This design was run with a modified .lib file in place of the original IHP SG13G2 PDK's. Gate delays, capacitances and power were changed (see the excerpt below), so these are not the results of the original IHP SG13G2. The PDK's .lef, .gds and wire RC files are unchanged.

===== config.mk =====
export PLATFORM = ihp-sg13g2
export DESIGN_NAME = mem_arbiter
export DESIGN_NICKNAME = d
export VERILOG_FILES = /design/src/rtl/mem_arbiter.sv
export SDC_FILE = /design/constraint.sdc
export NUM_CORES = 1
export LEC_CHECK = 0
export BUFFER_PORTS_ARGS = -buffer_cell sg13g2_buf_2
export CELL_PAD_IN_SITES_DETAIL_PLACEMENT = 1
export CELL_PAD_IN_SITES_GLOBAL_PLACEMENT = 1
export CORE_MARGIN = 35
export CORE_UTILIZATION = 42
export DETAILED_ROUTE_END_ITERATION = 8
export GPL_ROUTABILITY_DRIVEN = 0
export GPL_TIMING_DRIVEN = 0
export LIB_FILES = /design/modified/sg13g2_stdcell_typ_1p20V_25C.lib
export PLACE_DENSITY_LB_ADDON = 0.1
export SLEW_MARGIN = 5
export SYNTH_ARGS = -nofsm -noshare
export SYNTH_HDL_FRONTEND = slang
export SYNTH_SLANG_ARGS = --single-unit
export TNS_END_PERCENT = 30

===== constraint.sdc =====
create_clock -name clk -period 2.76 [get_ports clk]
set_input_delay 0.69 -clock clk [delete_from_list [all_inputs] [get_ports clk]]
set_output_delay 0.69 -clock clk [all_outputs]
set_load 0.05 [all_outputs]

===== src/rtl/mem_arbiter.sv =====
// Two-port (I-cache / D-cache) arbiter onto a single shared memory request channel.
// Contention policy: define ARB_RR_EN for round-robin, otherwise D-cache always wins.
module mem_arbiter #(
  parameter int ADDR_W = 32,
  parameter int DATA_W = 32
) (
  input  logic              clk,
  input  logic              rst,
  // I-cache side
  input  logic [ADDR_W-1:0] ic_req_addr,
  input  logic              ic_req_valid,
  input  logic              ic_req_wr,
  input  logic [DATA_W-1:0] ic_wr_data,
  output logic [DATA_W-1:0] ic_req_data,
  output logic              ic_req_ready,
  // D-cache side
  input  logic [ADDR_W-1:0] dc_req_addr,
  input  logic              dc_req_valid,
  input  logic              dc_req_wr,
  input  logic [DATA_W-1:0] dc_wr_data,
  output logic [DATA_W-1:0] dc_req_data,
  output logic              dc_req_ready,
  // shared memory side
  output logic [ADDR_W-1:0] mem_req_addr,
  output logic [DATA_W-1:0] mem_wr_data,
  output logic              mem_req_valid,
  output logic              mem_req_wr,
  input  logic [DATA_W-1:0] mem_req_data,
  input  logic              mem_req_ready
);

  typedef enum logic [2:0] {
    IDLE,
    BUSY_I,
    BUSY_D,
    DONE_I,
    DONE_D
  } state_t;

  state_t state;
  logic   grant_d;

`ifdef ARB_RR_EN
  // Set when the D-cache held the most recent grant; resets to "I" so D wins first contention.
  logic last_d;

  always_comb begin
    grant_d = dc_req_valid;
    if (ic_req_valid && dc_req_valid) begin
      grant_d = ~last_d;
    end
  end
`else
  always_comb begin
    grant_d = dc_req_valid;
  end
`endif

  always_ff @(posedge clk or negedge rst) begin
    if (!rst) begin
      state         <= IDLE;
      mem_req_valid <= 1'b0;
      mem_req_wr    <= 1'b0;
      mem_req_addr  <= '0;
      mem_wr_data   <= '0;
      ic_req_ready  <= 1'b0;
      dc_req_ready  <= 1'b0;
      ic_req_data   <= '0;
      dc_req_data   <= '0;
`ifdef ARB_RR_EN
      last_d        <= 1'b0;
`endif
    end else begin
      ic_req_ready <= 1'b0;
      dc_req_ready <= 1'b0;
      case (state)
        IDLE: begin
          if (ic_req_valid || dc_req_valid) begin
            mem_req_valid <= 1'b1;
`ifdef ARB_RR_EN
            last_d        <= grant_d;
`endif
            if (grant_d) begin
              mem_req_addr <= dc_req_addr;
              mem_req_wr   <= dc_req_wr;
              mem_wr_data  <= dc_wr_data;
              state        <= BUSY_D;
            end else begin
              mem_req_addr <= ic_req_addr;
              mem_req_wr   <= ic_req_wr;
              mem_wr_data  <= ic_wr_data;
              state        <= BUSY_I;
            end
          end
        end
        BUSY_I: begin
          if (mem_req_ready) begin
            if (!mem_req_wr) begin
              ic_req_data <= mem_req_data;
            end
            mem_req_valid <= 1'b0;
            ic_req_ready  <= 1'b1;
            state         <= DONE_I;
          end
        end
        BUSY_D: begin
          if (mem_req_ready) begin
            if (!mem_req_wr) begin
              dc_req_data <= mem_req_data;
            end
            mem_req_valid <= 1'b0;
            dc_req_ready  <= 1'b1;
            state         <= DONE_D;
          end
        end
        DONE_I, DONE_D: begin
          state <= IDLE;
        end
        default: begin
          state <= IDLE;
        end
      endcase
    end
  end

endmodule


===== ihp-sg13g2_excerpts/config.mk =====
# Some lines of ihp-sg13g2/config.mk
# A value set with ?= is a default, which the design's own settings replace.
export DONT_USE_CELLS += \
sg13g2_lgcp_1 \
sg13g2_sighold \
sg13g2_slgcp_1 \
sg13g2_dfrbp_2
export MIN_ROUTING_LAYER    ?= Metal2
export MAX_ROUTING_LAYER    ?= Metal5

===== ihp-sg13g2_excerpts/tech.lef =====
# Some lines of ihp-sg13g2/lef/sg13g2_tech.lef
LAYER Metal2
  TYPE ROUTING ;
  DIRECTION VERTICAL ;
  PITCH 0.48 ;
  WIDTH 0.20 ;
END Metal2
LAYER Metal3
  TYPE ROUTING ;
  DIRECTION HORIZONTAL ;
  PITCH 0.42 ;
  WIDTH 0.20 ;
END Metal3
LAYER Metal4
  TYPE ROUTING ;
  DIRECTION VERTICAL ;
  PITCH 0.48 ;
  WIDTH 0.20 ;
END Metal4
LAYER Metal5
  TYPE ROUTING ;
  DIRECTION HORIZONTAL ;
  PITCH 0.42 ;
  WIDTH 0.20 ;
END Metal5
# Some lines of ihp-sg13g2/lef/sg13g2_stdcell.lef
SITE CoreSite
  CLASS CORE ;
  SIZE 0.48 BY 3.78 ;
END CoreSite

===== ihp-sg13g2_excerpts/setRC.tcl =====
# Some lines of ihp-sg13g2/setRC.tcl
# Resistance in kohm and capacitance in pF, per um of wire. Final timing uses extracted values instead.
set_layer_rc -layer Metal2 -resistance 2.53519E-03 -capacitance 1.69121E-04
set_layer_rc -layer Metal3 -resistance 1.54329E-03 -capacitance 1.82832E-04
set_layer_rc -layer Metal4 -resistance 6.31424E-04 -capacitance 1.66454E-04
set_layer_rc -layer Metal5 -resistance 6.84051E-04 -capacitance 8.57431E-05
set_wire_rc -signal -resistance 2.07259E-03 -capacitance 1.73072E-04
set_wire_rc -clock -resistance 2.48603E-03 -capacitance 1.44812E-04

===== ihp-sg13g2_excerpts/modified/cells.lib =====
/* Modified .lib (not the original IHP SG13G2 values) */
/* Excerpt of the modified library that the flow read. It holds, for a selection of cell families,
   the type with the most instances after synthesis of run 1. It also covers part of the worst setup
   path after layout of run 1. Delay tables are given for some arcs of that path, cut to the rows
   and columns near its slews and loads. Where several tables fit an arc's edges, the slowest sets
   its delay; tables that set no delay on this path are left out. Further tables are examples, with
   their first few index points only. Other cells, attributes and tables are omitted. */
/* /design/modified/sg13g2_stdcell_typ_1p20V_25C.lib (modified) */
library (sg13g2_stdcell_typ_1p20V_25C) {
  delay_model : table_lookup;
  capacitive_load_unit (1,pf);
  leakage_power_unit : "1pW";
  time_unit : "1ns";
  voltage_unit : "1V";
  input_threshold_pct_fall : 50;
  input_threshold_pct_rise : 50;
  nom_voltage : 1.2;
  output_threshold_pct_fall : 50;
  output_threshold_pct_rise : 50;
  slew_lower_threshold_pct_fall : 20;
  slew_lower_threshold_pct_rise : 20;
  slew_upper_threshold_pct_fall : 80;
  slew_upper_threshold_pct_rise : 80;
  power_lut_template (POWER_7x7ds1) {
    variable_1 : input_transition_time;
    variable_2 : total_output_net_capacitance;
  }
  lu_table_template (TIMING_DELAY_7x7ds1) {
    variable_1 : input_net_transition;
    variable_2 : total_output_net_capacitance;
  }
  power_lut_template (passive_POWER_7x1ds1) {
    variable_1 : input_transition_time;
  }
  cell (sg13g2_a21oi_1) {
    area : 9.072;
    cell_leakage_power : 141.951;
    pin (Y) {
      direction : "output";
      function : "!((A1*A2)+B1)";
      timing () {
        related_pin : "A1";
        timing_sense : negative_unate;
        timing_type : combinational;
        cell_rise (TIMING_DELAY_7x7ds1) {
          index_1 ("0.0186, 0.0966, 0.174");
          index_2 ("0.001, 0.0234, 0.039");
          values ( \
            "0.0511321, 0.194786, 0.292922", \
            "0.0791861, 0.230167, 0.328765", \
            "0.0945429, 0.259913, 0.359765" \
          );
        }
      }
    }
    pin (A1) {
      direction : "input";
      capacitance : 0.00304406;
      rise_capacitance : 0.00301578;
      fall_capacitance : 0.00307234;
    }
    pin (A2) {
      direction : "input";
      capacitance : 0.00307998;
      rise_capacitance : 0.00312678;
      fall_capacitance : 0.00303319;
    }
    pin (B1) {
      direction : "input";
      capacitance : 0.00290707;
      rise_capacitance : 0.00297829;
      fall_capacitance : 0.00283587;
    }
  }
  cell (sg13g2_and2_1) {
    area : 9.072;
    cell_leakage_power : 178.893;
    pin (X) {
      direction : "output";
      function : "(A*B)";
      timing () {
        related_pin : "A";
        timing_sense : positive_unate;
        timing_type : combinational;
        cell_rise (TIMING_DELAY_7x7ds1) {
          index_1 ("0.0186, 0.0966, 0.174");
          index_2 ("0.001, 0.0234, 0.039");
          values ( \
            "0.0722643, 0.147239, 0.194876", \
            "0.107351, 0.183387, 0.23094", \
            "0.130376, 0.207313, 0.255112" \
          );
        }
      }
    }
    pin (A) {
      direction : "input";
      capacitance : 0.00244086;
      rise_capacitance : 0.0024426;
      fall_capacitance : 0.00243911;
    }
    pin (B) {
      direction : "input";
      capacitance : 0.00243468;
      rise_capacitance : 0.00248592;
      fall_capacitance : 0.00238343;
    }
  }
  cell (sg13g2_buf_2) {
    area : 9.072;
    pin (X) {
      direction : "output";
      function : "A";
      timing () {
        related_pin : "A";
        timing_sense : positive_unate;
        timing_type : combinational;
        cell_rise (TIMING_DELAY_7x7ds1) {
          index_1 ("0.0186, 0.0966");
          index_2 ("0.0468, 0.078, 0.1296, 0.216");
          values ( \
            "0.22464, 0.302541, 0.430614, 0.644921", \
            "0.293207, 0.371023, 0.499007, 0.712901" \
          );
        }
      }
    }
    pin (A) {
      direction : "input";
      capacitance : 0.0024621;
      rise_capacitance : 0.00250322;
      fall_capacitance : 0.00242099;
    }
  }
  cell (sg13g2_buf_8) {
    area : 23.5872;
    cell_leakage_power : 1475.43;
    pin (X) {
      direction : "output";
      function : "A";
      timing () {
        related_pin : "A";
        timing_sense : positive_unate;
        timing_type : combinational;
        cell_fall (TIMING_DELAY_7x7ds1) {
          index_1 ("0.0186, 0.0966, 0.174");
          index_2 ("0.001, 0.1872");
          values ( \
            "0.112213, 0.22888", \
            "0.178352, 0.297173", \
            "0.222388, 0.34506" \
          );
        }
      }
      internal_power () {
        related_pin : "A";
        rise_power (POWER_7x7ds1) {
          index_1 ("0.0186, 0.0966, 0.174");
          index_2 ("0.001, 0.1872");
          values ( \
            "0.0298939, 0.0333128", \
            "0.029305, 0.0316708", \
            "0.029673, 0.0311756" \
          );
        }
      }
    }
    pin (A) {
      direction : "input";
      capacitance : 0.00805183;
      rise_capacitance : 0.00818632;
      fall_capacitance : 0.00791736;
    }
  }
  cell (sg13g2_dfrbpq_1) {
    area : 48.9888;
    cell_leakage_power : 1148.66;
    pin (Q) {
      direction : "output";
      function : "IQ";
      timing () {
        related_pin : "CLK";
        timing_sense : non_unate;
        timing_type : rising_edge;
        cell_fall (TIMING_DELAY_7x7ds1) {
          index_1 ("0.0186, 0.0966, 0.174");
          index_2 ("0.001, 0.0234");
          values ( \
            "0.163542, 0.221665", \
            "0.203408, 0.261664", \
            "0.230208, 0.288433" \
          );
        }
      }
    }
    pin (CLK) {
      direction : "input";
      capacitance : 0.00279738;
      rise_capacitance : 0.00299904;
      fall_capacitance : 0.0025621;
      internal_power () {
        rise_power (passive_POWER_7x1ds1) {
          index_1 ("0.0186, 0.0966");
          values ( \
            "0.0145818, 0.0140719" \
          );
        }
      }
    }
    pin (D) {
      direction : "input";
      capacitance : 0.00143382;
      rise_capacitance : 0.00142363;
      fall_capacitance : 0.00144402;
    }
    pin (RESET_B) {
      direction : "input";
      capacitance : 0.00513753;
      rise_capacitance : 0.00514756;
      fall_capacitance : 0.00512916;
    }
    ff (IQ,IQN) {
      clear : "RESET_B'";
      clocked_on : "CLK";
      next_state : "D";
    }
  }
  cell (sg13g2_inv_1) {
    area : 5.4432;
    cell_leakage_power : 73.0837;
    pin (Y) {
      direction : "output";
      function : "!(A)";
      timing () {
        related_pin : "A";
        timing_sense : negative_unate;
        timing_type : combinational;
        cell_rise (TIMING_DELAY_7x7ds1) {
          index_1 ("0.0186, 0.0966, 0.174");
          index_2 ("0.001, 0.0234");
          values ( \
            "0.0341374, 0.140929", \
            "0.0661234, 0.211449", \
            "0.0821024, 0.26731" \
          );
        }
      }
    }
    pin (A) {
      direction : "input";
      capacitance : 0.00352696;
      rise_capacitance : 0.00359062;
      fall_capacitance : 0.00346332;
    }
  }
  cell (sg13g2_mux2_1) {
    area : 18.144;
    cell_leakage_power : 305.46;
    pin (X) {
      direction : "output";
      function : "(!S*A0)+(S*A1)";
      timing () {
        related_pin : "S";
        timing_sense : negative_unate;
        timing_type : combinational;
        when : "(A0 * !A1)";
        cell_fall (TIMING_DELAY_7x7ds1) {
          index_1 ("0.174, 0.3294");
          index_2 ("0.001, 0.0234");
          values ( \
            "0.185535, 0.248787", \
            "0.214831, 0.278172" \
          );
        }
      }
      internal_power () {
        related_pin : "S";
        rise_power (POWER_7x7ds1) {
          index_1 ("0.0186, 0.0966");
          index_2 ("0.001, 0.0234, 0.039");
          values ( \
            "0.00789679, 0.00822791, 0.00825184", \
            "0.00781732, 0.00813166, 0.00818246" \
          );
        }
      }
    }
    pin (A0) {
      direction : "input";
      capacitance : 0.00369813;
      rise_capacitance : 0.0037546;
      fall_capacitance : 0.00364165;
    }
    pin (A1) {
      direction : "input";
      capacitance : 0.00383653;
      rise_capacitance : 0.00389278;
      fall_capacitance : 0.00378029;
    }
    pin (S) {
      direction : "input";
      capacitance : 0.00671691;
      rise_capacitance : 0.00677846;
      fall_capacitance : 0.00665536;
    }
  }
  cell (sg13g2_nand2b_2) {
    area : 14.5152;
    cell_leakage_power : 382.591;
    pin (Y) {
      direction : "output";
      function : "!(!A_N*B)";
      timing () {
        related_pin : "A_N";
        timing_sense : positive_unate;
        timing_type : combinational;
        cell_rise (TIMING_DELAY_7x7ds1) {
          index_1 ("0.0186, 0.0966, 0.174");
          index_2 ("0.001, 0.0468, 0.078");
          values ( \
            "0.0821595, 0.164838, 0.21752", \
            "0.12985, 0.213289, 0.265998", \
            "0.16207, 0.246879, 0.299385" \
          );
        }
      }
    }
    pin (A_N) {
      direction : "input";
      capacitance : 0.00219968;
      rise_capacitance : 0.00223209;
      fall_capacitance : 0.00216728;
    }
    pin (B) {
      direction : "input";
      capacitance : 0.00561566;
      rise_capacitance : 0.00570838;
      fall_capacitance : 0.00552294;
    }
  }
  cell (sg13g2_nor3_1) {
    area : 9.072;
    cell_leakage_power : 103.642;
    pin (Y) {
      direction : "output";
      function : "!(A+B+C)";
    }
    pin (A) {
      direction : "input";
      capacitance : 0.00316153;
      rise_capacitance : 0.00311864;
      fall_capacitance : 0.00320441;
    }
    pin (B) {
      direction : "input";
      capacitance : 0.00317337;
      rise_capacitance : 0.00316328;
      fall_capacitance : 0.00318347;
    }
    pin (C) {
      direction : "input";
      capacitance : 0.0030437;
      rise_capacitance : 0.00312499;
      fall_capacitance : 0.00296241;
    }
  }
  cell (sg13g2_nor4_2) {
    area : 21.7728;
    pin (Y) {
      direction : "output";
      function : "!(A+B+C+D)";
      timing () {
        related_pin : "C";
        timing_sense : negative_unate;
        timing_type : combinational;
        cell_rise (TIMING_DELAY_7x7ds1) {
          index_1 ("0.0966, 0.174, 0.3294, 0.6408");
          index_2 ("0.001, 0.0468");
          values ( \
            "0.184264, 0.628206", \
            "0.209728, 0.667067", \
            "0.246251, 0.74581", \
            "0.294622, 0.888342" \
          );
        }
      }
    }
    pin (A) {
      direction : "input";
      capacitance : 0.00604682;
      rise_capacitance : 0.00597697;
      fall_capacitance : 0.00611667;
    }
    pin (B) {
      direction : "input";
      capacitance : 0.00600302;
      rise_capacitance : 0.0059848;
      fall_capacitance : 0.00602122;
    }
    pin (C) {
      direction : "input";
      capacitance : 0.00595566;
      rise_capacitance : 0.00598516;
      fall_capacitance : 0.00592617;
    }
    pin (D) {
      direction : "input";
      capacitance : 0.00581067;
      rise_capacitance : 0.00600461;
      fall_capacitance : 0.00561672;
    }
  }
  cell (sg13g2_o21ai_1) {
    area : 9.072;
    cell_leakage_power : 212.755;
    pin (Y) {
      direction : "output";
      function : "!((A1+A2)*B1)";
      timing () {
        related_pin : "A1";
        timing_sense : negative_unate;
        timing_type : combinational;
        cell_rise (TIMING_DELAY_7x7ds1) {
          index_1 ("0.0186, 0.0966");
          index_2 ("0.001, 0.0234, 0.039");
          values ( \
            "0.115636, 0.386875, 0.572602", \
            "0.164953, 0.442935, 0.629153" \
          );
        }
      }
    }
    pin (A1) {
      direction : "input";
      capacitance : 0.00401214;
      rise_capacitance : 0.00412237;
      fall_capacitance : 0.00390191;
    }
    pin (A2) {
      direction : "input";
      capacitance : 0.00397531;
      rise_capacitance : 0.00419777;
      fall_capacitance : 0.00375286;
    }
    pin (B1) {
      direction : "input";
      capacitance : 0.00381946;
      rise_capacitance : 0.00392655;
      fall_capacitance : 0.00371237;
    }
  }
  cell (sg13g2_or2_1) {
    area : 9.072;
    cell_leakage_power : 125.236;
    pin (X) {
      direction : "output";
      function : "(A+B)";
      timing () {
        related_pin : "A";
        timing_sense : positive_unate;
        timing_type : combinational;
        cell_rise (TIMING_DELAY_7x7ds1) {
          index_1 ("0.0186, 0.0966");
          index_2 ("0.001, 0.0234");
          values ( \
            "0.055803, 0.121118", \
            "0.0925951, 0.158428" \
          );
        }
      }
    }
    pin (A) {
      direction : "input";
      capacitance : 0.00281437;
      rise_capacitance : 0.0028036;
      fall_capacitance : 0.00282514;
    }
    pin (B) {
      direction : "input";
      capacitance : 0.00261872;
      rise_capacitance : 0.00267781;
      fall_capacitance : 0.00255961;
    }
  }
}

Results with the modified .lib:
The excerpt's cells in the synthesized netlist of run 1
{"lib_cell": "mux2_1", "count": 194, "area_um2": 3519.9}
{"lib_cell": "dfrbpq_1", "count": 135, "area_um2": 6613.5}
{"lib_cell": "buf_8", "count": 14, "area_um2": 330.2}
{"lib_cell": "nor3_1", "count": 5, "area_um2": 45.4}
{"lib_cell": "a21oi_1", "count": 3, "area_um2": 27.2}
{"lib_cell": "buf_2", "count": 3, "area_um2": 27.2}
{"lib_cell": "nor4_2", "count": 2, "area_um2": 43.5}
{"lib_cell": "o21ai_1", "count": 2, "area_um2": 18.1}
{"lib_cell": "or2_1", "count": 2, "area_um2": 18.1}
{"lib_cell": "inv_1", "count": 2, "area_um2": 10.9}
{"lib_cell": "nand2b_2", "count": 1, "area_um2": 14.5}
{"lib_cell": "and2_1", "count": 1, "area_um2": 9.1}
{"lib_cell": "types not in the excerpt (6)", "count": 15, "area_um2": 148.8}
{"lib_cell": "total", "count": 379, "area_um2": 10826.5}

Cell delays on the worst setup path of the routed design of run 1
Extracted parasitics: loads include the wires, and delays are computed at the effective capacitance, not at the whole load.
{"block": "layout_launch", "path_kind": "register -> register", "launch_clk_at_ns": 0.7129}
{"lib_cell": "dfrbpq_1", "pins": "CLK to Q", "edges": "rise to fall", "wire_delay_in_ns": 0.0000, "input_transition_ns": 0.0449, "fanout": 1, "output_load_pF": 0.0086, "arc_delay_ns": 0.1967}
{"lib_cell": "buf_8", "pins": "A to X", "edges": "fall to fall", "wire_delay_in_ns": 0.0001, "input_transition_ns": 0.0374, "fanout": 2, "output_load_pF": 0.0126, "arc_delay_ns": 0.1354}
{"lib_cell": "buf_1", "pins": "A to X", "edges": "fall to fall", "wire_delay_in_ns": 0.0002, "input_transition_ns": 0.0372, "fanout": 8, "output_load_pF": 0.0391, "arc_delay_ns": 0.2689}
{"lib_cell": "nor4_2", "pins": "C to Y", "edges": "fall to rise", "wire_delay_in_ns": 0.0005, "input_transition_ns": 0.2240, "fanout": 2, "output_load_pF": 0.0136, "arc_delay_ns": 0.3515}
{"lib_cell": "buf_8", "pins": "A to X", "edges": "rise to rise", "wire_delay_in_ns": 0.0002, "input_transition_ns": 0.2983, "fanout": 3, "output_load_pF": 0.0256, "arc_delay_ns": 0.2798}
{"lib_cell": "buf_2", "pins": "A to X", "edges": "rise to rise", "wire_delay_in_ns": 0.0001, "input_transition_ns": 0.0687, "fanout": 8, "output_load_pF": 0.0749, "arc_delay_ns": 0.3381}
{"lib_cell": "buf_8", "pins": "A to X", "edges": "rise to rise", "wire_delay_in_ns": 0.0014, "input_transition_ns": 0.2821, "fanout": 3, "output_load_pF": 0.0344, "arc_delay_ns": 0.2796}
{"lib_cell": "buf_2", "pins": "A to X", "edges": "rise to rise", "wire_delay_in_ns": 0.0005, "input_transition_ns": 0.0735, "fanout": 8, "output_load_pF": 0.0804, "arc_delay_ns": 0.3560}
{"lib_cell": "mux2_1", "pins": "S to X", "edges": "rise to fall", "wire_delay_in_ns": 0.0013, "input_transition_ns": 0.3016, "fanout": 1, "output_load_pF": 0.0040, "arc_delay_ns": 0.2181}
{"block": "layout_capture", "arrival_time_ns": 3.1415, "required_ns": 3.3514, "slack_ns": 0.2099}

Results with the modified .lib:
==> summary.md, run 1 <==
| Metric | Value |
|---|---|
| Final setup viols | `0` |
| Cell taking the most area after synthesis | `dfrbpq_1` |
| Ant. Diodes | `0` |
| Most common cell in the netlist | `mux2_1` |
| Overall global routing resource usage | `0.08168` |
| H-tree depth | `5` |
| Initial antenna violation count | `0` |
| Vias in the first global route | `5083` |
| CTS Hold Buffers Added | `0` |
| Routed Wire Length | `33820 um` |
| Worst-path clk slew | `0.05 ns` |
| Drt wl/cell | `43.58 um` |
| Max Root-Sink Buffers | `3` |
| Num tapcells | `0` |
| Drt first pass iters | `4` |
| Die width | `approximately 230 um` |
| Hold WS | `~0.23 ns` |
| Port-buffer cells | `297` |
| Initial cell density of the core | `0.4357` |
| Total gr overflow | `0` |
| Die height | `approximately 230 um` |
| R2R setup slack | `0.21 ns` |
| Crit end category | `flop` |
| Worst skew pair latency | `0.72 ns` |
| Post-placement cell count | `between 700 and 800` |
| Finished Layout Cells | `approximately 780` |
| R2r startpoint | `state[0]$_DFFE_PN0P_` |
| Top Ports | `299` |
| Post-synthesis cell type count | `18` |
| WS Path Type | `reg -> reg` |
| Slew Limit Fails | `0` |
| HP Class | `in -> reg` |
| Metal2 WL | `18200 um` |
| Metal3 WL post-DR | `~16000 um` |
| Synth top area cells | `dfrbpq_1, mux2_1, buf_8` |
| Syn Inst Count | `379` |
| Worst slew margin | `0.7681` |
| Reg2Reg Depth | `8` |
| RSZ-0062 raised after global routing | `false` |
| CP Launch Type | `flop` |
| Tot Pwr | `11.50 mW` |
| Clock sinks | `~140` |
| Minimum clock period | `around 2.6 ns` |
| CTS tree | `done` |
| Critical Path RT | `3.35 ns` |
| Largest net degree at the start of global routing | `17` |
| Core box area | `0.02485 mm2` |
| Max cap viols | `0` |
| Run status | `finished, violations left` |
| DR DRC count | `0` |
| Clock skew | `0.008151 ns` |
| CTS buffer count | `49` |
| Multi-input logic area | `roughly 0.0037 mm2` |
| Layout Utilization | `0.6207` |
| Post-synth net total | `546` |
| Worst EP arrival | `3.14 ns` |
| Maximum fanout along the worst path | `8` |
| Global-route wire length before repair | `46600 um` |
| Routed Metal4 length | `107 um` |
| Yosys top cell area share | `0.6109` |
| FP Rows | `41` |
| Static leakage | `between 1000 and 1500 nW` |
| Mapped cell area | `0.01083 mm2` |
| Slew @ Worst Pin | `0.5816 ns` |
| Vias | `4445` |
| 1st-iter DRT viols | `approximately 150` |
| Post-CTS Setup Inserts | `0` |
| Power Density | `746.0 mW/mm2` |
| Area Growth Syn to Fin | `42.45%` |
| Hold Crit Endpoint | `dc_req_data[10]$_DFFE_PN0P_` |
| Max-fanout violation count | `1` |
| Final period utilization | `0.9239` |
| Syn_area_per_cell | `28.57 um2` |
| Share of cells above drive strength 1 | `0.4987` |
| Fillers | `1431` |
| Seq cells post-synth | `135` |
| Final hold vios | `0` |
| Die ar. | `0.05316 mm2` |
| Synthesis Warnings | `1` |
| Routed Antenna Nets | `0` |
| FF-to-FF End | `mem_req_addr[8]$_DFFE_PN0P_` |
| Final nets | `approximately 940` |
| Min-delay src | `mem_req_data[10]` |
| Most common library cells after synthesis | `mux2_1, dfrbpq_1, buf_8` |
| HPWL Detailed | `28000 um` |
| Worst Hold Depth | `2` |
| Register Area | `0.006613 mm2` |
| FMAX | `392.1 MHz` |
| Post-synthesis sequential area ratio | `0.6109` |
| Failing checks | `max-fanout violations` |
| Root Buffer | `buf_8` |
| Drt via density | `~5.7` |
| Ys flop type | `dfrbpq_1` |
| Worst VDD drop | `22.77 mV` |
==> metal layers <==
layer   vias up  global-route usage  share of wire
Metal3       27              0.1351           0.46
Metal4        0                   0         0.0032
Metal5        -                   0              0
Metal1     2265                   -              -
Metal2     2153              0.1977           0.54
==> metrics by stage <==
step	instance area, um2	setup TNS, ns	worst slack [ns]
after floorplan	10830	0	0.8407
after global placement	13520	-144.74	-1.102
after detailed placement	13830	-24.71	-0.5874
after CTS	15400	0	0.01270
after global routing	15420	0	0.04781
final	15420	0	0.2099
==> layout make-up <==
class,count,area share
flip-flops and latches,135,0.4288
multi-input cells,215,0.2422
plain buffers,26,0.02976
inverters,3,0.001176
repair buffers,341,0.1964
clock buffers,56,0.1016
==> state kept, by name, indices dropped and copies added, names as in the netlist <==
| register | flops |
|---|---|
| dc_req_data | 32 |
| ic_req_data | 32 |
| mem_req_addr | 32 |
| mem_wr_data | 32 |
| state | 3 |
| dc_req_ready | 1 |
| ic_req_ready | 1 |
| mem_req_valid | 1 |
| mem_req_wr | 1 |
==> kinds of logic (layout without fill, tap and decap cells) <==
| group | after synthesis | count (layout) | synth area share |
|---|---|---|---|
| buffers and inverters | 29 | 426 | 0.04408 |
| AO/OA/AOI/OAI | 5 | 5 | 0.004190 |
| AND/OR/NAND/NOR | 16 | 16 | 0.01575 |
| multiplexers | 194 | 194 | 0.3251 |
| flip-flops | 135 | 135 | 0.6109 |
==> what timing repair did <==
action	4_1_cts	5_1_grt
gates resized for setup	3	5
endpoints found under the setup margin	32	39
endpoints found under the hold margin	0	0
==> cell usage in the layout, fill, tap and decap left out <==
cell,count
nor2_1,3
buf_16,16
buf_4,5
a21oi_1,3
buf_2,315
nor3_1,5
nand2b_2,1
buf_8,47
nand2_1,1
mux2_1,194
or2_1,2
nor4_1,1
buf_1,40
dfrbpq_1,135
inv_1,2
and2_1,1
nor4_2,2
o21ai_1,2
inv_2,1
==> worst max-delay path by stage <==
| stage | start | to | slack (ns) | depth (start not counted) |
|---|---|---|---|---|
| floorplan | dc_req_valid | mem_req_addr[0]$_DFFE_PN0P_ | 0.84 | 6 |
| global placement | rst | mem_wr_data[29]$_DFFE_PN0P_ | -1.10 | 1 |
| detailed placement | dc_req_valid | mem_wr_data[27]$_DFFE_PN0P_ | -0.59 | 8 |
| CTS | state[0]$_DFFE_PN0P_ | mem_req_addr[18]$_DFFE_PN0P_ | 0.01 | 8 |
| global route | state[0]$_DFFE_PN0P_ | mem_req_addr[8]$_DFFE_PN0P_ | 0.05 | 8 |
| finish | state[0]$_DFFE_PN0P_ | mem_req_addr[8]$_DFFE_PN0P_ | 0.21 | 8 |
==> power breakdown <==
group	switching (mW)	internal [mW]	total (mW)
Sequential	0.348	5.24	5.58
Combinational	2.51	1.27	3.78
Clock	0.694	1.44	2.14
Total	3.56	7.95	11.5
==> worst max-delay path, stage by stage (launching register included) <==
cell and delay [ns]:
dfrbpq_1 0.20, buf_8 0.14, buf_1 0.27, nor4_2 0.35
buf_8 0.28, buf_2 0.34, buf_8 0.28, buf_2 0.36
mux2_1 0.22
(Power assumes the default switching activity.)
==> run 2, diff against run 1 <==
- BUFFER_PORTS_ARGS: -buffer_cell sg13g2_buf_2 -> -buffer_cell sg13g2_buf_1
Results with the modified .lib:
==> summary.md, run 2 (synthesis results as in run 1) <==
| Metric | Value |
|---|---|
| Setup_tns | `0 ns` |
| Clock share of power | `0.189` |
| Finished Layout Cells | `about 780` |
| Worst path bufs/invs | `6` |
| Final setup viols | `0` |
| Static leakage | `1259 nW` |
| Port-buffer cells | `297` |
| Routed Antenna Nets | `0` |
| Worst-path clk slew | `about 0.040 ns` |
| Die ar. | `0.05316 mm2` |
| Critical Path RT | `3.36 ns` |
| Metal2 WL | `17140 um` |
| Failing checks | `max-fanout violations` |
| Post-placement cell count | `between 700 and 800` |
| Worst skew pair latency | `~0.73 ns` |
| Fillers | `1458` |
| Net Switching | `3.507 mW` |
| Crit end category | `flop` |
| H-tree depth | `5` |
| Layout Utilization | `0.5991` |
| Routed Metal4 length | `between 400 and 500 um` |
| Post-CTS Setup Inserts | `0` |
| Vias | `4416` |
| Clock skew | `0.01104 ns` |
| Largest net degree at the start of global routing | `17` |
| Maximum fanout along the worst path | `8` |
| Max Root-Sink Buffers | `3` |
| Worst EP arrival | `between 3 and 4 ns` |
| Die height | `around 230 um` |
| Total gr overflow | `0` |
| Critical path's top delay family | `buffers and inverters` |
| Hold WS | `around 0.23 ns` |
| FP Rows | `41` |
| Power Density | `around 760 mW/mm2` |
| Most common cell after layout, fill and taps aside | `buf_1` |
| Metal3 WL post-DR | `15350 um` |
| 1st-iter DRT viols | `approximately 190` |
| Internal power | `between 7 and 8 mW` |
| Fin area | `0.01489 mm2` |
| CP most frequent cell | `buf_8` |
| CTS Hold Buffers Added | `0` |
| Global-route wire length before repair | `between 40000 and 50000 um` |
| Overall global routing resource usage | `0.08108` |
| Clock sinks | `135` |
| Routed Wire Length | `~33000 um` |
| Share of cells above drive strength 1 | `0.1120` |
| Comb power frac | `0.316` |
| Worst slew margin | `0.7679` |
| Crit path cell chain | `buf_8, buf_1, nor4_2, buf_8, buf_2, buf_8, buf_2, mux2_1` |
| Worst VDD drop | `around 7.4 mV` |
| Max stage delay on crit path | `0.35 ns` |
| Flop pwr share | `0.494` |
| PnR worst setup slack | `0.2237 ns` |
| HPWL Detailed | `about 28000 um` |
| Tot Pwr | `11.27 mW` |
| Die width | `230.6 um` |
| Placed Area | `between 0.01 and 0.015 mm2` |
| Run status | `finished, violations left` |
| Root Buffer | `buf_8` |
| Drt first pass iters | `4` |
| Final hold vios | `0` |
| Final nets | `939` |
| Max stage delay cell, worst path | `nor4_2` |
| Max cap viols | `0` |
| Minimum clock period | `2.536 ns` |
| CTS tree | `done` |
| HP Class | `in -> reg` |
| Core box area | `0.02485 mm2` |
| Initial cell density of the core | `0.4357` |
| Vias in the first global route | `5119` |
| Initial antenna violation count | `0` |
| Max-fanout violation count | `1` |
| Top Ports | `approximately 300` |
| WS Path Type | `reg -> reg` |
| Drt wl/cell | `42.37 um` |
| Drt via density | `5.683` |
| Ant. Diodes | `0` |
| Commonest cells after routing, fill and taps aside | `buf_1, mux2_1, dfrbpq_1` |
| FMAX | `394.3 MHz` |
| Setup WS pre-CTS | `-0.5831 ns` |
| Num tapcells | `0` |
| RSZ-0062 raised after global routing | `false` |
| DR DRC count | `0` |
| Slew Limit Fails | `0` |
| Slew @ Worst Pin | `0.5821 ns` |
| Area Growth Syn to Fin | `37.49%` |
| CTS buffer count | `49` |
| CP Launch Type | `flop` |
| Final period utilization | `0.9189` |
| Sw Share | `0.3112` |
run 2: final timing paths:
| check | from | slack, ns | to | cells after the start |
|---|---|---|---|---|
| setup reg to reg | state[0]$_DFFE_PN0P_ | 0.22 | mem_req_addr[10]$_DFFE_PN0P_ | 8 |
| hold / removal | mem_req_data[10] | 0.23 | dc_req_data[10]$_DFFE_PN0P_ | 2 |
| hold reg to reg | mem_wr_data[19]$_DFFE_PN0P_ | 0.33 | mem_wr_data[19]$_DFFE_PN0P_ | 1 |
| min in group asynchronous | rst | 0.91 | mem_wr_data[20]$_DFFE_PN0P_ | 3 |
| max in group asynchronous | rst | 0.39 | mem_req_addr[9]$_DFFE_PN0P_ | 6 |
| setup / recovery | state[0]$_DFFE_PN0P_ | 0.22 | mem_req_addr[10]$_DFFE_PN0P_ | 8 |
run 2: timing repair:
item	in CTS	in global routing
gates cloned	0	0
setup endpoints to repair	32	24
gates resized for setup	2	3
run 2: per-layer routing:
metal / share of wire / GRT usage / vias to the layer above
Metal2: 0.52 / 0.1935 / 2101
Metal3: 0.47 / 0.1342 / 44
Metal4: 0.013 / 0.002613 / 0
Metal1: - / - / 2271
Metal5: 0 / 0 / -
run 2: cell type report:
class / instances / area, um2 / area share
buffer: 26 / 459.0 / 0.03084
clock buffer: 56 / 1568 / 0.1053
inverter: 3 / 18.14 / 0.001219
multi-input combinational: 215 / 3736 / 0.2510
sequential: 135 / 6613 / 0.4443
timing repair buffer: 342 / 2491 / 0.1674
run 2: power groups by stage:
| stage | Clock [mW] | Combinational (mW) | Sequential, mW |
|---|---|---|---|
| floorplan | 0 | 1.08 | 7.11 |
| global placement | 0 | 3.52 | 5.66 |
| detailed placement | 0 | 3.63 | 5.61 |
| CTS | 2.16 | 3.64 | 5.58 |
| global route | 2.26 | 3.78 | 5.64 |
| finish | 2.13 | 3.56 | 5.57 |
==> run 3, diff against run 2 <==
- clock period: 2.76 -> 3.14 ns (I/O delays scaled with it)
Results with the modified .lib:
==> summary.md, run 3 (synthesis results as in run 1) <==
| Metric | Value |
|---|---|
| Run status | `finished, violations left` |
| Failing checks | `max-fanout violations` |
| Critical path's top delay family | `buffers and inverters` |
| DR DRC count | `0` |
| Crit path cell chain | `buf_8, buf_1, nor4_2, buf_8, buf_2, buf_8, buf_1, mux2_1` |
| Most common cell after layout, fill and taps aside | `buf_1` |
| WS Path Type | `reg -> reg` |
| Setup crit start | `state[0]$_DFFE_PN0P_` |
| Vias | `4413` |
| Initial cell density of the core | `0.4357` |
| Root Buffer | `buf_8` |
| Placed Area | `between 0.01 and 0.015 mm2` |
| Max stage delay cell, worst path | `buf_1` |
| Total gr overflow | `0` |
| Core box area | `roughly 0.025 mm2` |
| Port-buffer cells | `297` |
| Final hold vios | `0` |
| PnR worst setup slack | `around 0.42 ns` |
| Clock skew | `~0.011 ns` |
| Ant. Diodes | `0` |
| Clock sinks | `about 140` |
| Setup WS pre-CTS | `-0.2981 ns` |
| Fillers | `1458` |
| Largest net degree at the start of global routing | `17` |
| Worst VDD drop | `6.499 mV` |
| Die ar. | `around 0.053 mm2` |
| Worst EP arrival | `3.32 ns` |
| Worst path bufs/invs | `6` |
| CTS Hold Buffers Added | `0` |
| HP Class | `in -> reg` |
| FMAX | `367.9 MHz` |
| HPWL Detailed | `27740 um` |
| Global-route wire length before repair | `46170 um` |
| Drt via density | `5.680` |
| Area Growth Syn to Fin | `37.44%` |
| Power Density | `665.6 mW/mm2` |
| CTS buffer count | `49` |
| Worst-path clk slew | `roughly 0.04 ns` |
| Post-CTS Setup Inserts | `0` |
| RSZ-0062 raised after global routing | `false` |
| Die height | `about 230 um` |
| CTS tree | `done` |
| Num tapcells | `0` |
| Critical Path RT | `3.74 ns` |
| Max-fanout violation count | `1` |
| Max Root-Sink Buffers | `3` |
| Crit end category | `flop` |
| R2r startpoint | `state[0]$_DFFE_PN0P_` |
| Drt first pass iters | `4` |
| Maximum fanout along the worst path | `8` |
| Fin area | `0.01488 mm2` |
| CP most frequent cell | `buf_8` |
| Final period utilization | `0.8657` |
| Routed Antenna Nets | `0` |
| Worst slew margin | `0.7689` |
| Routed Wire Length | `32920 um` |
| 1st-iter DRT viols | `roughly 180` |
| Top Ports | `299` |
| Metal3 WL post-DR | `around 15000 um` |
| Slew Limit Fails | `0` |
| Commonest cells after routing, fill and taps aside | `buf_1, mux2_1, dfrbpq_1` |
| Vias in the first global route | `5119` |
| Initial antenna violation count | `0` |
| Drt wl/cell | `~42 um` |
| Uppermost layer routed | `Metal4` |
| Final setup viols | `0` |
| Slew @ Worst Pin | `0.5794 ns` |
| Static leakage | `1259 nW` |
| Share of cells above drive strength 1 | `0.1081` |
| Max cap viols | `0` |
| Setup_tns | `0 ns` |
| Routed Metal4 length | `roughly 500 um` |
| CP Launch Type | `flop` |
| H-tree depth | `5` |
| Min-delay src | `mem_req_data[10]` |
| Tot Pwr | `just under 10 mW` |
| Minimum clock period | `2.718 ns` |
| Overall global routing resource usage | `0.08108` |
| Worst skew pair latency | `0.73 ns` |
| Die width | `230.6 um` |
| Final nets | `939` |
| Max stage delay on crit path | `0.49 ns` |
| FP Rows | `41` |
| Metal2 WL | `17070 um` |
-- run 3: cell count changes in the layout (fill, tap and decap cells not counted) --
cell / change
buf_2: -3
buf_1: +3
-- run 3: cell type report --
| class | instances | area [um2] | share of cell area |
|---|---|---|---|
| plain buffers | 26 | 459.0 | 0.03085 |
| clock buffers | 56 | 1568 | 0.1054 |
| inverters | 3 | 18.14 | 0.001219 |
| multi-input cells | 215 | 3736 | 0.2511 |
| flip-flops and latches | 135 | 6613 | 0.4445 |
| repair buffers | 342 | 2486 | 0.1671 |
-- run 3: per-stage QoR --
stage,cells,util,hold WS [ns]
2_1_floorplan,379,-,0.4326
3_3_place_gp,676,0.5225,0.3176
3_5_place_dp,719,0.5351,0.3188
4_1_cts,775,0.5981,0.2905
5_1_grt,777,0.5989,0.2717
6_report,777,0.5989,0.3253
-- run 3: routing by layer --
| metal | GRT usage | vias up |
|---|---|---|
| Metal5 | 0 | - |
| Metal4 | 0.002613 | 0 |
| Metal3 | 0.1342 | 48 |
| Metal2 | 0.1935 | 2094 |
| Metal1 | - | 2271 |
-- run 3: path summary, 6_finish.rpt --
path | depth (start not counted) | slack (ns) | to
setup / recovery | 8 | 0.42 | mem_wr_data[30]$_DFFE_PN0P_
setup reg to reg | 8 | 0.42 | mem_wr_data[30]$_DFFE_PN0P_
hold / removal | 2 | 0.33 | dc_req_data[10]$_DFFE_PN0P_
max in group asynchronous | 6 | 0.69 | mem_req_addr[9]$_DFFE_PN0P_
hold reg to reg | 1 | 0.33 | mem_wr_data[19]$_DFFE_PN0P_
min in group asynchronous | 3 | 1.00 | mem_wr_data[20]$_DFFE_PN0P_
-- run 3: power breakdown --
part | total [mW] | switching [mW] | internal (mW)
Sequential | 4.90 | 0.296 | 4.60
Combinational | 3.13 | 2.18 | 0.951
Clock | 1.88 | 0.605 | 1.27
Total | 9.90 | 3.08 | 6.82
-- run 3: what timing repair did --
item                                    4_1_cts  5_1_grt
gates resized for setup                       0        2
endpoints found under the setup margin        0       27
endpoints found under the hold margin         0        0
-- run 3: worst reg2reg max path, delay by kind of cell, from the launching register on --
kind / cells / stage delay [ns]
buffers and inverters: 6 / 1.80
multiplexers: 1 / 0.25
AND/OR/NAND/NOR: 1 / 0.35
flip-flops: 1 / 0.20
